### src/rtl/mem_access_stage.sv
// MEM pipeline stage: byte-enabled load/store over a req/ack data-memory port,
// load alignment/extension, MEM/WB register, stall and timeout/misalign pulses.
module mem_access_stage #(
  parameter int DMEM_ADDR_W = 10,
  parameter int TIMEOUT     = 15
) (
  input  logic                   clk,
  input  logic                   Rst,
  input  logic                   debug,
  input  logic [31:0]            EX_MEM_alures,
  input  logic [31:0]            EX_MEM_dout_rs2,
  input  logic                   EX_MEM_memread,
  input  logic                   EX_MEM_memwrite,
  input  logic                   EX_MEM_regwrite,
  input  logic [4:0]             EX_MEM_rd,
  input  logic [4:0]             EX_MEM_loadcntrl,
  input  logic [2:0]             EX_MEM_storecntrl,
  output logic                   dmem_req,
  output logic                   dmem_we,
  output logic [DMEM_ADDR_W-1:0] dmem_addr,
  output logic [3:0]             dmem_be,
  output logic [31:0]            dmem_wdata,
  input  logic [31:0]            dmem_rdata,
  input  logic                   dmem_ack,
  output logic                   mem_stall,
  output logic                   MEM_WB_regwrite,
  output logic [4:0]             MEM_WB_rd,
  output logic [31:0]            WB_res,
  output logic                   mem_misalign,
  output logic                   mem_fault
);

  typedef enum logic { ST_IDLE, ST_WAIT } state_t;
  typedef enum logic [1:0] { SZ_B, SZ_H, SZ_W } size_t;

  localparam logic [7:0] CNT_LAST = 8'(TIMEOUT - 1);

  state_t     state, state_n;
  logic [7:0] cnt, cnt_n;

  logic       access, misaligned;
  size_t      ld_size, st_size, acc_size;
  logic       ld_signed;
  logic [3:0] be_calc;
  logic [31:0] wdata_calc, load_data;
  logic [7:0]  byte_sel;
  logic [15:0] half_sel;

  logic req, complete, abort, wb_pass, misalign_ev;

  assign access = EX_MEM_memread | EX_MEM_memwrite;

  // Lowest set control bit wins; an all-zero control field means a full word.
  always_comb begin
    // NOTE: every always_comb output gets a default first so no latch is inferred.
    ld_size   = SZ_W;
    ld_signed = 1'b0;
    if (EX_MEM_loadcntrl[0])      begin ld_size = SZ_B; ld_signed = 1'b1; end
    else if (EX_MEM_loadcntrl[1]) begin ld_size = SZ_H; ld_signed = 1'b1; end
    else if (EX_MEM_loadcntrl[2]) ld_size = SZ_W;
    else if (EX_MEM_loadcntrl[3]) ld_size = SZ_B;
    else if (EX_MEM_loadcntrl[4]) ld_size = SZ_H;

    st_size = SZ_W;
    if (EX_MEM_storecntrl[0])      st_size = SZ_B;
    else if (EX_MEM_storecntrl[1]) st_size = SZ_H;
  end

  // A store takes precedence when both memread and memwrite are set.
  assign acc_size   = EX_MEM_memwrite ? st_size : ld_size;
  assign misaligned = access &&
                      (((acc_size == SZ_H) && EX_MEM_alures[0]) ||
                       ((acc_size == SZ_W) && (EX_MEM_alures[1:0] != 2'b00)));

  always_comb begin
    be_calc    = 4'b1111;
    wdata_calc = EX_MEM_dout_rs2;
    case (st_size)
      SZ_B: begin
        be_calc    = 4'b0001 << EX_MEM_alures[1:0];
        wdata_calc = {4{EX_MEM_dout_rs2[7:0]}};
      end
      SZ_H: begin
        be_calc    = EX_MEM_alures[1] ? 4'b1100 : 4'b0011;
        wdata_calc = {2{EX_MEM_dout_rs2[15:0]}};
      end
      default: ;
    endcase
  end

  assign byte_sel = dmem_rdata[{EX_MEM_alures[1:0], 3'b000} +: 8];
  assign half_sel = EX_MEM_alures[1] ? dmem_rdata[31:16] : dmem_rdata[15:0];

  always_comb begin
    load_data = dmem_rdata;
    case (ld_size)
      SZ_B:    load_data = {{24{ld_signed & byte_sel[7]}}, byte_sel};
      SZ_H:    load_data = {{16{ld_signed & half_sel[15]}}, half_sel};
      default: ;
    endcase
  end

  // Next-state and per-cycle event decode.
  always_comb begin
    state_n     = state;
    cnt_n       = cnt;
    req         = 1'b0;
    complete    = 1'b0;
    abort       = 1'b0;
    wb_pass     = 1'b0;
    misalign_ev = 1'b0;
    case (state)
      ST_IDLE: begin
        if (!debug) begin
          if (!access) begin
            wb_pass = 1'b1;
          end else if (misaligned) begin
            misalign_ev = 1'b1;
          end else begin
            req = 1'b1;
            if (dmem_ack) begin
              complete = 1'b1;
            end else begin
              state_n = ST_WAIT;
              cnt_n   = 8'd0;
            end
          end
        end
      end
      ST_WAIT: begin
        // debug is deliberately ignored here so the in-flight access can finish.
        req = 1'b1;
        if (dmem_ack) begin
          complete = 1'b1;
          state_n  = ST_IDLE;
        end else if (cnt == CNT_LAST) begin
          abort   = 1'b1;
          state_n = ST_IDLE;
        end else begin
          cnt_n = cnt + 8'd1;
        end
      end
      default: state_n = ST_IDLE;
    endcase
  end

  assign dmem_req   = req;
  assign dmem_we    = req & EX_MEM_memwrite;
  assign dmem_be    = (req && EX_MEM_memwrite) ? be_calc : 4'b0000;
  assign dmem_wdata = wdata_calc;
  assign dmem_addr  = EX_MEM_alures[DMEM_ADDR_W+1:2];
  assign mem_stall  = req & ~dmem_ack & ~abort;

  always_ff @(posedge clk) begin
    // NOTE: sequential state uses non-blocking assignments only.
    if (Rst) begin
      state           <= ST_IDLE;
      cnt             <= 8'd0;
      MEM_WB_regwrite <= 1'b0;
      MEM_WB_rd       <= 5'd0;
      WB_res          <= 32'd0;
      mem_misalign    <= 1'b0;
      mem_fault       <= 1'b0;
    end else begin
      state        <= state_n;
      cnt          <= cnt_n;
      mem_misalign <= misalign_ev;
      mem_fault    <= abort;
      if (complete) begin
        MEM_WB_rd       <= EX_MEM_rd;
        MEM_WB_regwrite <= EX_MEM_regwrite;
        WB_res          <= EX_MEM_memwrite ? EX_MEM_alures : load_data;
      end else if (wb_pass) begin
        MEM_WB_rd       <= EX_MEM_rd;
        MEM_WB_regwrite <= EX_MEM_regwrite;
        WB_res          <= EX_MEM_alures;
      end else if (misalign_ev) begin
        MEM_WB_rd       <= EX_MEM_rd;
        MEM_WB_regwrite <= 1'b0;
      end else if (req) begin
        // Stall or abort: insert a bubble, keep rd/result.
        MEM_WB_regwrite <= 1'b0;
      end
    end
  end

endmodule

### config.mk
export PLATFORM = asap7
export DESIGN_NAME = mem_access_stage
export DESIGN_NICKNAME = d
export VERILOG_FILES = /design/src/rtl/mem_access_stage.sv
export SDC_FILE = /design/constraint.sdc
export NUM_CORES = 1
export LEC_CHECK = 0
export BUFFER_PORTS_ARGS = -buffer_cell BUFx3_ASAP7_75t_R
export CAP_MARGIN = 20
export CORE_MARGIN = 1
export CORE_UTILIZATION = 48
export CORNER = BC
export CTS_BUF_LIST = BUFx4_ASAP7_75t_R BUFx8_ASAP7_75t_R
export DETAILED_ROUTE_END_ITERATION = 8
export PLACE_DENSITY = 0.87
export SLEW_MARGIN = 20
export SYNTH_ARGS = -nofsm -noshare
export SYNTH_HDL_FRONTEND = slang
export SYNTH_SLANG_ARGS = --single-unit
### constraint.sdc
# times in ps, capacitances in fF
create_clock -name clk -period 620 [get_ports clk]
set_clock_uncertainty 5 [all_clocks]
set_input_delay 124 -clock clk [delete_from_list [all_inputs] [get_ports clk]]
set_output_delay 124 -clock clk [all_outputs]
set_load 1 [all_outputs]
* After elaboration in Yosys (flattened, before gate mapping)
Cells that the tools add are included.
** Cells by class
- Shifts and indexed selects :: 2
- Add/subtract/negate cells :: 1
- Muxes and demuxes :: 59
- Reductions and logical operators :: 12
- Bitwise logic cells :: 9
- Equality and inequality tests :: 11
** Operator list (count)
- $pmux 32 s2 :: 2
- $mux 32 :: 3
- $mux 8 :: 6
- $shiftx 32x6->8 :: 1
- $mux 1 :: 29
- $mux 16 :: 1
- $mux 2 :: 8
- $pmux 8 s2 :: 1
- $mux 5 :: 3
- $ne 2x2->1 const B :: 6
- $add 8x1->8 const B :: 1
- $eq 8x4->1 const B :: 1
- $mux 4 :: 2
- $pmux 4 s2 :: 1
- $eq 2x1->1 const B :: 3
- $pmux 1 s2 :: 3
- $reduce_and 6->1 :: 1
- $and 1x1->1 :: 5
- $logic_and 1x1->1 :: 4
- $logic_not 2->1 :: 2
- $reduce_bool 2->1 :: 2
- $reduce_bool 4->1 :: 1
- $shl 1x2->4 const A :: 1
- $not 1->1 :: 3
- 4 further kinds :: 4
** Storage, ports and cells
- Output and inout bits :: 89
- Word-level logic and storage cells :: 101
- Flip-flop bits (word level) :: 49
- Bits of input ports :: 116

* Logic depth before layout (Yosys ltp)
Gate-level depths: netlist (run 1).
- Word-level depth :: 18
- Mapped depth :: 10
- Depth with buffers taken out :: 6

* Worst setup path after synthesis (run 1)
Ideal clock, no wire load.
- Path type :: in2out
- Start :: in EX_MEM_storecntrl[1]
- End :: out dmem_be[1]
- Setup slack :: 234.5 ps
- Path buffers :: 1
- Stages on the path :: 7
- Data arrival time :: 256.5 ps
- Path through :: BUFx6f -> INVx2 -> OR4x1 -> AND3x1 -> AO31x2 -> NAND2x1 -> OA211x2
** Between the ends
- Longest elaborated chain between the ends :: 13
** Ends and longest elaborated chain
- start: declaration :: RTL line 17 : input logic [2:0] EX_MEM_storecntrl,
- $mux 2 (*) :: RTL line 66 : else if (EX_MEM_storecntrl[1]) st_size = SZ_H;
- $mux 2 (*) :: RTL line 65 : if (EX_MEM_storecntrl[0]) st_size = SZ_B;
- $mux 2 (*) :: RTL line 70 : assign acc_size = EX_MEM_memwrite ? st_size : ld_size;
- $eq 2x1->1 / $eq 2x2->1 (equally long branches) :: RTL line 72, 73
- $logic_and 1x1->1, on equally long branches :: RTL line 72, 73
- $logic_or 1x1->1 (*) :: RTL line 72 : (((acc_size == SZ_H) && EX_MEM_alures[0]) ||
- $logic_and 1x1->1 (*) :: RTL line 71 : assign misaligned = access &&
- $mux 1 (*) :: RTL line 117 : end else if (misaligned) begin
- $mux 1 (*) :: RTL line 115 : if (!access) begin
- $mux 1 (*) :: RTL line 114 : if (!debug) begin
- $pmux 1 s2 (*) :: RTL line 112 : case (state)
- named net dmem_req :: RTL line 18 : output logic dmem_req,
- $logic_and 1x1->1 (*) :: RTL line 149 : assign dmem_be = (req && EX_MEM_memwrite) ? be_calc : 4'b0000;
- $mux 4 (*) :: RTL line 149
- end: declaration :: RTL line 21 : output logic [3:0] dmem_be,
The timed path passes the listed nets; every way through them passes the cells marked *.

* Final worst setup path (run 1)
- Start :: in EX_MEM_loadcntrl[0]
- End :: out dmem_be[1]
** Between the ends
- Longest elaborated chain between the ends :: 12
** Ends and longest elaborated chain
- start: declaration :: RTL line 16 : input logic [4:0] EX_MEM_loadcntrl,
- $mux 2 (*) :: RTL line 58 : if (EX_MEM_loadcntrl[0]) begin ld_size = SZ_B; ld_signed = 1'b1; end
- $mux 2 (*) :: RTL line 70
- $eq 2x1->1 / $eq 2x2->1 (equally long branches) :: RTL line 72, 73
- $logic_and 1x1->1, on equally long branches :: RTL line 72, 73
- $logic_or 1x1->1 (*) :: RTL line 72
- $logic_and 1x1->1 (*) :: RTL line 71
- $mux 1 (*) :: RTL line 117
- $mux 1 (*) :: RTL line 115
- $mux 1 (*) :: RTL line 114
- $pmux 1 s2 (*) :: RTL line 112
- $logic_and 1x1->1 (*) :: RTL line 149
- $mux 4 (*) :: RTL line 149
Mark *: on every way between the ends. The rest lies on a longest branch, timed or not.

==> reports/results.ini, run 1 <==
[run_status]
status = finished clean

[cts]
ctsHoldBuffers = 0
clk_pin_slew_ps = 21
cts_made_buffers = 5
clkLatencyLatePin_ps = 43
h-tree-depth = 2
ctsResizeCount = 0
root_buffer = BUFx4
cts_tree = done
postCtsSetupBuffers = 0
cts_sinks = 49
clockBufferDepth = 2

[sta]
finalSetupViolCount = 0
worstMarginPinSlew_ps = 197
fmax_mhz = 2140
finalSetupTns_ps = 0
period_needed_ps = 467
hold_viol_final = 0
fin_crit_sh_pct = 75.4
rsz0062_at_grt = false
slew_headroom_pct = 38.5
finalMaxSlewViolations = 0

[synthesis]
avgSynthCellArea_sq_um = 0.114
synth_top_area_share_pct = 24.0
synth_seq_cells = 49
syn_area_sq_um = 59.5
synth_fp_nets = 636
seq_area_frac_synth_pct = 24.0
yosys.area.top_type = DFFHQNx1
async_reset_ff_share_pct = 0
synth_area_leaders = DFFHQNx1 (24%), AO21x1 (8.8%), AND2x2 (6.6%)
yosysUniqueCellTypes = 33
dominantRegCellSynth = DFFHQNx1
postSynthCellCount = 520
yosysWarnings = 1

[layout]
fill_cells = 619
final_util_pct = 63.1
syn_to_final_growth_pct = 26.9
layout_commonest_cell = BUFx3
layout_common_cells = BUFx3 (204), INVx1 (64), AO21x1 (60), DFFHQNx1 (49), AND2x2 (45)
nNetsFinal = 790
finalInstanceArea_sq_um = 75.5
antenna_cells = 0
drive_above_1_share_pct = 49.0

[critical_path]
critPathMaxFanout = 20
worstPathRequired_ps = 491
cp-end-kind = output port
critical_path_class = primary input to output port
cp-start-kind = primary input
critical_path_arrival_ps = 338

[drt]
drtAntennaViolNets = 0
wl_um = 1750
wl_per_cell_um = 2.33
drc = 0
drt-initial-drc-count = 147
viasPerCell = 7.59
wl_m3_um = 842
wl_m4_um = 263
firstDrtPassIters = 4
vias = 5715
m2_length_um = 541

[power_and_ir_drop]
clockPowerShare_pct = 17.6
power.internal_w = 0.000228
p_seq_share_pct = 40.3
switching_power_w = 0.000105
leakage_nw = 47.1
peakVddDrop_uv = 2490
pwr_density_cell_nw_per_um2 = 4420
power_frac_comb_pct = 42.1
p_sw_share_pct = 31.6

[die]
start_util_pct = 49.7
die_y_um = 13.1
num_rows = 40
dieWidth_um = 13.1
ioPinCount = 205
core_sq_um = 120
die_area_sq_um = 172

[global_routing]
grt_max_degree = 33
grt_usage_pct = 11.9
gr-total-overflow = 0
grt_pass1_wl_um = 2700
grt_pass1_vias = 5506

[placement]
postPlaceCellArea_sq_um = 74.9
io_buffers = 203
dp_hpwl_um = 1420
place_congestion = 0.618

[min_path]
hp-class = register to register

[flow_run]
drv_cap = 0

## cell type report
type	instances	area (sq um)	area share [%]
inverters	68	3.05	4.04
flip-flops and latches	49	14.3	18.9
repair buffers	204	17.8	23.6
multi-input cells	346	37.4	49.6
clock inverters	1	0.0583	0.0772
clock buffers	5	0.510	0.676
well taps	80	2.33	3.09
## worst max-delay path: stages
cell and delay (ps):
BUFx3 15, INVx2 19, OA211x2 43, AO221x1 36, AO31x2 26, NAND2x1 17, OA211x2 39, BUFx3 14
## per-layer routing
layer  up-vias  track usage (%)  share of wire (%)
M4         116             6.55                 15
M6           0                0                  0
M7           -                0                  0
M3         507             23.7                 48
M1        2164                -                  -
M2        2926             22.9                 31
M5           2             4.92                6.0
## power by group through the flow
stage	clock network [W]	logic (W)	registers (W)
after floorplan	0	0.0000874	0.000138
after global placement	0	0.000138	0.000139
after detailed placement	0	0.000140	0.000139
after CTS	0.0000578	0.000140	0.000135
after global routing	0.0000612	0.000146	0.000135
final	0.0000586	0.000140	0.000134
## through the flow
step,total power [W],hold slack (ps),cells,setup WS (ps)
after detailed placement,0.000279,39.0,747,156
after CTS,0.000332,39.2,753,155
after floorplan,0.000225,39.9,520,235
final,0.000334,39.2,753,153
after global routing,0.000342,41.5,753,148
after global placement,0.000277,38.6,747,160
## kinds of logic (layout without fill, tap and decap cells)
logic type	count (synthesis)	count (layout)	synth area share [%]
AO/OA/AOI/OAI	195	195	40.2
AND/OR/NAND/NOR	151	151	22.8
flip-flops	49	49	24.0
buffers and inverters	125	278	13.1
## worst paths after layout
kind,startpoint,end,slack (ps),depth (start not counted)
max reg2reg,state,WB_res[13],328,4
max,EX_MEM_loadcntrl[0],dmem_be[1],153,8
min,WB_res[6],WB_res[6],39,2
min reg2reg,WB_res[6],WB_res[6],39,2
## synthesized netlist by cell type, types with 10 or more instances
cell type	count
OA211x2	26
INVx1	64
AO32x1	22
AO21x1	60
OR3x1	33
OA21x2	17
DFFHQNx1	49
AND3x1	13
AO32x2	10
NAND2x1	25
AND2x2	45
BUFx2	44
NOR2x1	14
OAI22x1	16
AOI211x1	16
## sequential cells by signal, indices dropped and copies added, names as in the netlist
| signal | cells |
|---|---|
| mem_fault | 1 |
| cnt | 8 |
| MEM_WB_regwrite | 1 |
| state | 1 |
| MEM_WB_rd | 5 |
| WB_res | 32 |
| mem_misalign | 1 |
(Power assumes the default switching activity.)
==> run 2: changes to the inputs <==
Settings changed: CORE_UTILIZATION 48 to 46, PLACE_DENSITY 0.87 to 0.88.
Clock period 620 ps to 392 ps, I/O delays scaled along.
==> run 2 against run 1 <==
Effect of this change: routed wire length is 0.86% lower; register-to-register slack lost 160 ps; final area increased by 0.85%; via count barely moved.
==> reports/results.ini, run 2 (synthesis gave the netlist of run 1 again) <==
[die]
ioPinCount = 205
core_sq_um = 126
dieWidth_um = 13.4
die_y_um = 13.4
die_area_sq_um = 179
start_util_pct = 47.4
num_rows = 41

[cts]
ctsResizeCount = 0
clockBufferDepth = 2
cts_tree = done
cts_sinks = 49
clkLatencyLatePin_ps = 44
h-tree-depth = 2
cts_made_buffers = 5
root_buffer = BUFx4
clk_pin_slew_ps = 21
ctsHoldBuffers = 0
postCtsSetupBuffers = 0

[sta]
slew_headroom_pct = 57.4
worstMarginPinSlew_ps = 136
finalMaxSlewViolations = 0
hold_viol_final = 0
rsz0062_at_grt = false
fin_crit_sh_pct = 90.1
finalSetupViolCount = 0
period_needed_ps = 353
hold_slack_ps = 39.2
finalSetupTns_ps = 0
fmax_mhz = 2830

[min_path]
worstHoldPathCells = 2
min_to = WB_res[8]
min_from = WB_res[8]
hp-class = register to register

[layout]
seq_area_sq_um = 14.3
largest_reg_flops = 32
antenna_cells = 0
drive_above_1_share_pct = 49.6
nNetsFinal = 795
layout_common_cells = BUFx3 (209), INVx1 (64), AO21x1 (60), DFFHQNx1 (49), AND2x2 (45)
fill_cells = 687
layout_commonest_cell = BUFx3
multi_input_area_sq_um = 37.4
syn_to_final_growth_pct = 28.0
largest_register = WB_res
top_regs = WB_res: 32 flops, cnt: 8 flops, MEM_WB_rd: 5 flops

[drt]
drc = 0
drt-initial-drc-count = 111
wl_per_cell_um = 2.28
wl_um = 1740
viasPerCell = 7.50
vias = 5714
firstDrtPassIters = 4
drtAntennaViolNets = 0

[global_routing]
grt_pass1_wl_um = 2670
grtUsagem3_pct = 23.9
top_usage_layer = M3
m4_usage_pct = 6.87
grt_max_degree = 33
gr-total-overflow = 0
grt_usage_pct = 11.5
grt_pass1_vias = 5399
use_m2_pct = 21.8

[power_and_ir_drop]
pwr_density_cell_nw_per_um2 = 7000
leakage_nw = 47.7
peakVddDrop_uv = 2490

[critical_path]
r2r_cells = 6
critPathMaxFanout = 13
worstPathRequired_ps = 309
critical_path_class = primary input to output port
r2r_end = WB_res[10]
r2r_setup_slack_ps = 163
cp-end-kind = output port
cp-start-kind = primary input
critical_path_arrival_ps = 270
r2r-start = state

[flow_run]
drv_cap = 0

[placement]
io_buffers = 203
place_congestion = 0.623
dp_hpwl_um = 1430

[run_status]
status = finished clean

-- run 2: how the worst max path moves through the flow --
stage / from / to / slack (ps) / cells past startpoint
after global placement: EX_MEM_loadcntrl[3] / dmem_be[1] / 47 / 8
final: EX_MEM_loadcntrl[3] / dmem_be[2] / 39 / 8
after floorplan: EX_MEM_storecntrl[1] / dmem_be[1] / 98 / 7
after detailed placement: EX_MEM_loadcntrl[3] / dmem_be[3] / 44 / 8
after CTS: EX_MEM_loadcntrl[3] / dmem_be[2] / 43 / 8
after global routing: EX_MEM_loadcntrl[3] / dmem_be[1] / 33 / 8
-- run 2: report_power, final --
| group | internal [W] | switching [W] | leakage [nW] |
|---|---|---|---|
| Clock | 0.0000342 | 0.0000644 | 0.511 |
| Sequential | 0.000206 | 0.00000530 | 7.99 |
| Combinational | 0.000123 | 0.000100 | 39.2 |
-- run 2: layout make-up --
type | instances | share of cell area, %
Clock inverter | 3 | 0.268
Timing Repair Buffer | 209 | 24.0
Tap cell | 82 | 3.14
Inverter | 68 | 4.00
Clock buffer | 5 | 0.670
Multi-Input combinational cell | 346 | 49.1
Sequential cell | 49 | 18.8
-- run 2: per-stage QoR --
| step | util [%] | area [sq um] | power (W) | std cells | setup slack, ps |
|---|---|---|---|---|---|
| 2_1_floorplan | - | 59.5 | 0.000356 | 520 | 97.7 |
| 3_3_place_gp | 60.1 | 75.4 | 0.000438 | 754 | 46.9 |
| 3_5_place_dp | 60.1 | 75.4 | 0.000441 | 754 | 43.9 |
| 4_1_cts | 60.7 | 76.1 | 0.000534 | 762 | 43.3 |
| 5_1_grt | 60.7 | 76.1 | 0.000548 | 762 | 32.7 |
| 6_report | 60.7 | 76.1 | 0.000533 | 762 | 38.8 |
-- run 2: worst max-delay path, cell delays in order --
cell     delay, ps
BUFx3           14
NOR2x1           8
AO21x1          34
AO221x1         40
AO31x2          26
NAND2x1         17
OA211x2         35
BUFx3           14
-- run 2: metal layers --
layer | wire (um) | vias to the layer above
M5 | 95 | 0
M1 | - | 2176
M6 | 0 | 0
M7 | 0 | -
M4 | 283 | 103
M3 | 841 | 510
M2 | 517 | 2925
==> run 3: changes to the inputs <==
Settings changed: GPL_TIMING_DRIVEN from default to 0.
Clock period 392 ps to 310 ps, I/O delays scaled along.
==> run 3 against run 2 <==
Effect of this change: non-clock buffer count grew 51; largest cell class unchanged; largest power group unchanged; first-iteration DRC count up 14%; count of clock-buffer cells in the layout did not move; setup slack got worse by 31 ps.
==> reports/results.ini, run 3 (synthesis gave the netlist of run 1 again) <==
[critical_path]
cp-end-kind = output port
cp-start-kind = primary input
cp-startpoint = EX_MEM_alures[0]
r2r-start = state
worstPathRequired_ps = 243
critical_path_arrival_ps = 236
r2r_cells = 6
critical_path_class = primary input to output port
critPathMaxFanout = 10

[global_routing]
grt_max_degree = 14
grt_pass1_vias = 5911
grt_usage_pct = 12.2
grt_pass1_wl_um = 2810
gr-total-overflow = 0

[die]
num_rows = 41
ioPinCount = 205
dieWidth_um = 13.4
core_sq_um = 126
die_area_sq_um = 179
start_util_pct = 47.4
die_y_um = 13.4

[drt]
vias = 5966
wl_per_cell_um = 2.25
drtAntennaViolNets = 0
drc = 0
wl_m3_um = 888
drt-initial-drc-count = 126
m2_length_um = 543
viasPerCell = 7.36
wl_m4_um = 283
wl_um = 1820
firstDrtPassIters = 4

[cts]
root_buffer = BUFx4
clockBufferDepth = 2
clk_pin_slew_ps = 22
ctsHoldBuffers = 0
cts_sinks = 49
cts_tree = done
clkLatencyLatePin_ps = 43
h-tree-depth = 2
postCtsSetupBuffers = 0
cts_made_buffers = 5

[layout]
layout_common_cells = BUFx3 (208), INVx1 (63), AO21x1 (60), DFFHQNx1 (49), AND2x2 (45)
layout_commonest_cell = BUFx3
fill_cells = 638
stdcell_count = 811
antenna_cells = 0
drive_above_1_share_pct = 53.4
top_regs = WB_res: 32 flops, cnt: 8 flops, MEM_WB_rd: 5 flops
largest_register = WB_res
syn_to_final_growth_pct = 35.0
nNetsFinal = 846
largest_reg_flops = 32
final_util_pct = 63.9

[min_path]
worstHoldPathCells = 3
hp-class = primary input to register
min_from = EX_MEM_alures[31]

[sta]
fin_ws_ps = 7.42
fin_crit_sh_pct = 97.6
worstMarginPinSlew_ps = 45.9
finalSetupViolCount = 0
finalMaxSlewViolations = 0
finalSetupTns_ps = 0
rsz0062_at_grt = false
hold_viol_final = 0
period_needed_ps = 303
fmax_mhz = 3300
slew_headroom_pct = 85.7

[flow_run]
drv_cap = 0

[placement]
place_congestion = 0.622
dp_hpwl_um = 1550
io_buffers = 203
dp_worst_setup_slack_ps = 3.16
dp_cells = 805

[run_status]
status = finished clean

[power_and_ir_drop]
finalPower_w = 0.000683
peakVddDrop_uv = 3500
leakage_nw = 51.0
pwr_density_cell_nw_per_um2 = 8510

==> run 3: what timing repair did <==
action                                  CTS  global route
resized for setup                         0             3
hold endpoints to repair                  0             0
endpoints found under the setup margin    0             5
==> run 3: stage by stage <==
stage / hold WS [ps] / instance area, sq um
2_1_floorplan: 39.9 / 59.5
3_3_place_gp: 38.6 / 79.6
3_5_place_dp: 39.1 / 79.6
4_1_cts: 30.9 / 80.2
5_1_grt: 29.8 / 80.3
6_report: 30.8 / 80.3
==> run 3: worst paths after layout <==
path	endpoint	slack, ps
max	mem_stall	7
min	WB_res[31]	31
max reg2reg	WB_res[13]	94
min reg2reg	WB_res[6]	39
==> run 3: area by class of cell <==
type                            instances  area (sq um)  area share [%]
Tap cell                               82          2.39            2.98
Clock inverter                          1        0.0583          0.0726
Multi-Input combinational cell        346          37.5            46.7
Sequential cell                        49          14.3            17.8
Clock buffer                            5         0.510           0.636
Timing Repair Buffer                  203          17.8            22.1
Buffer                                 57          4.72            5.88
Inverter                               68          3.06            3.81
==> run 3: power by group <==
part           switching [W]  internal (W)  leakage (nW)
Sequential        0.00000688      0.000261          7.99
Clock              0.0000753     0.0000402         0.413
Combinational       0.000131      0.000168          42.6
Total               0.000214      0.000469          51.0
==> run 3: metal layers <==
metal  up-vias  GRT usage [%]
M2        3051           22.7
M6           0              0
M3         523           25.6
M1        2276              -
M5           2           4.56
M7           -              0
M4         114           6.60
==> run 3: worst max-delay path, cell delays in order <==
cell	delay [ps]
BUFx3	14
BUFx2	24
OR4x1	34
AND3x2	20
AO31x2	21
AO21x1	30
INVx1	11
BUFx3	14
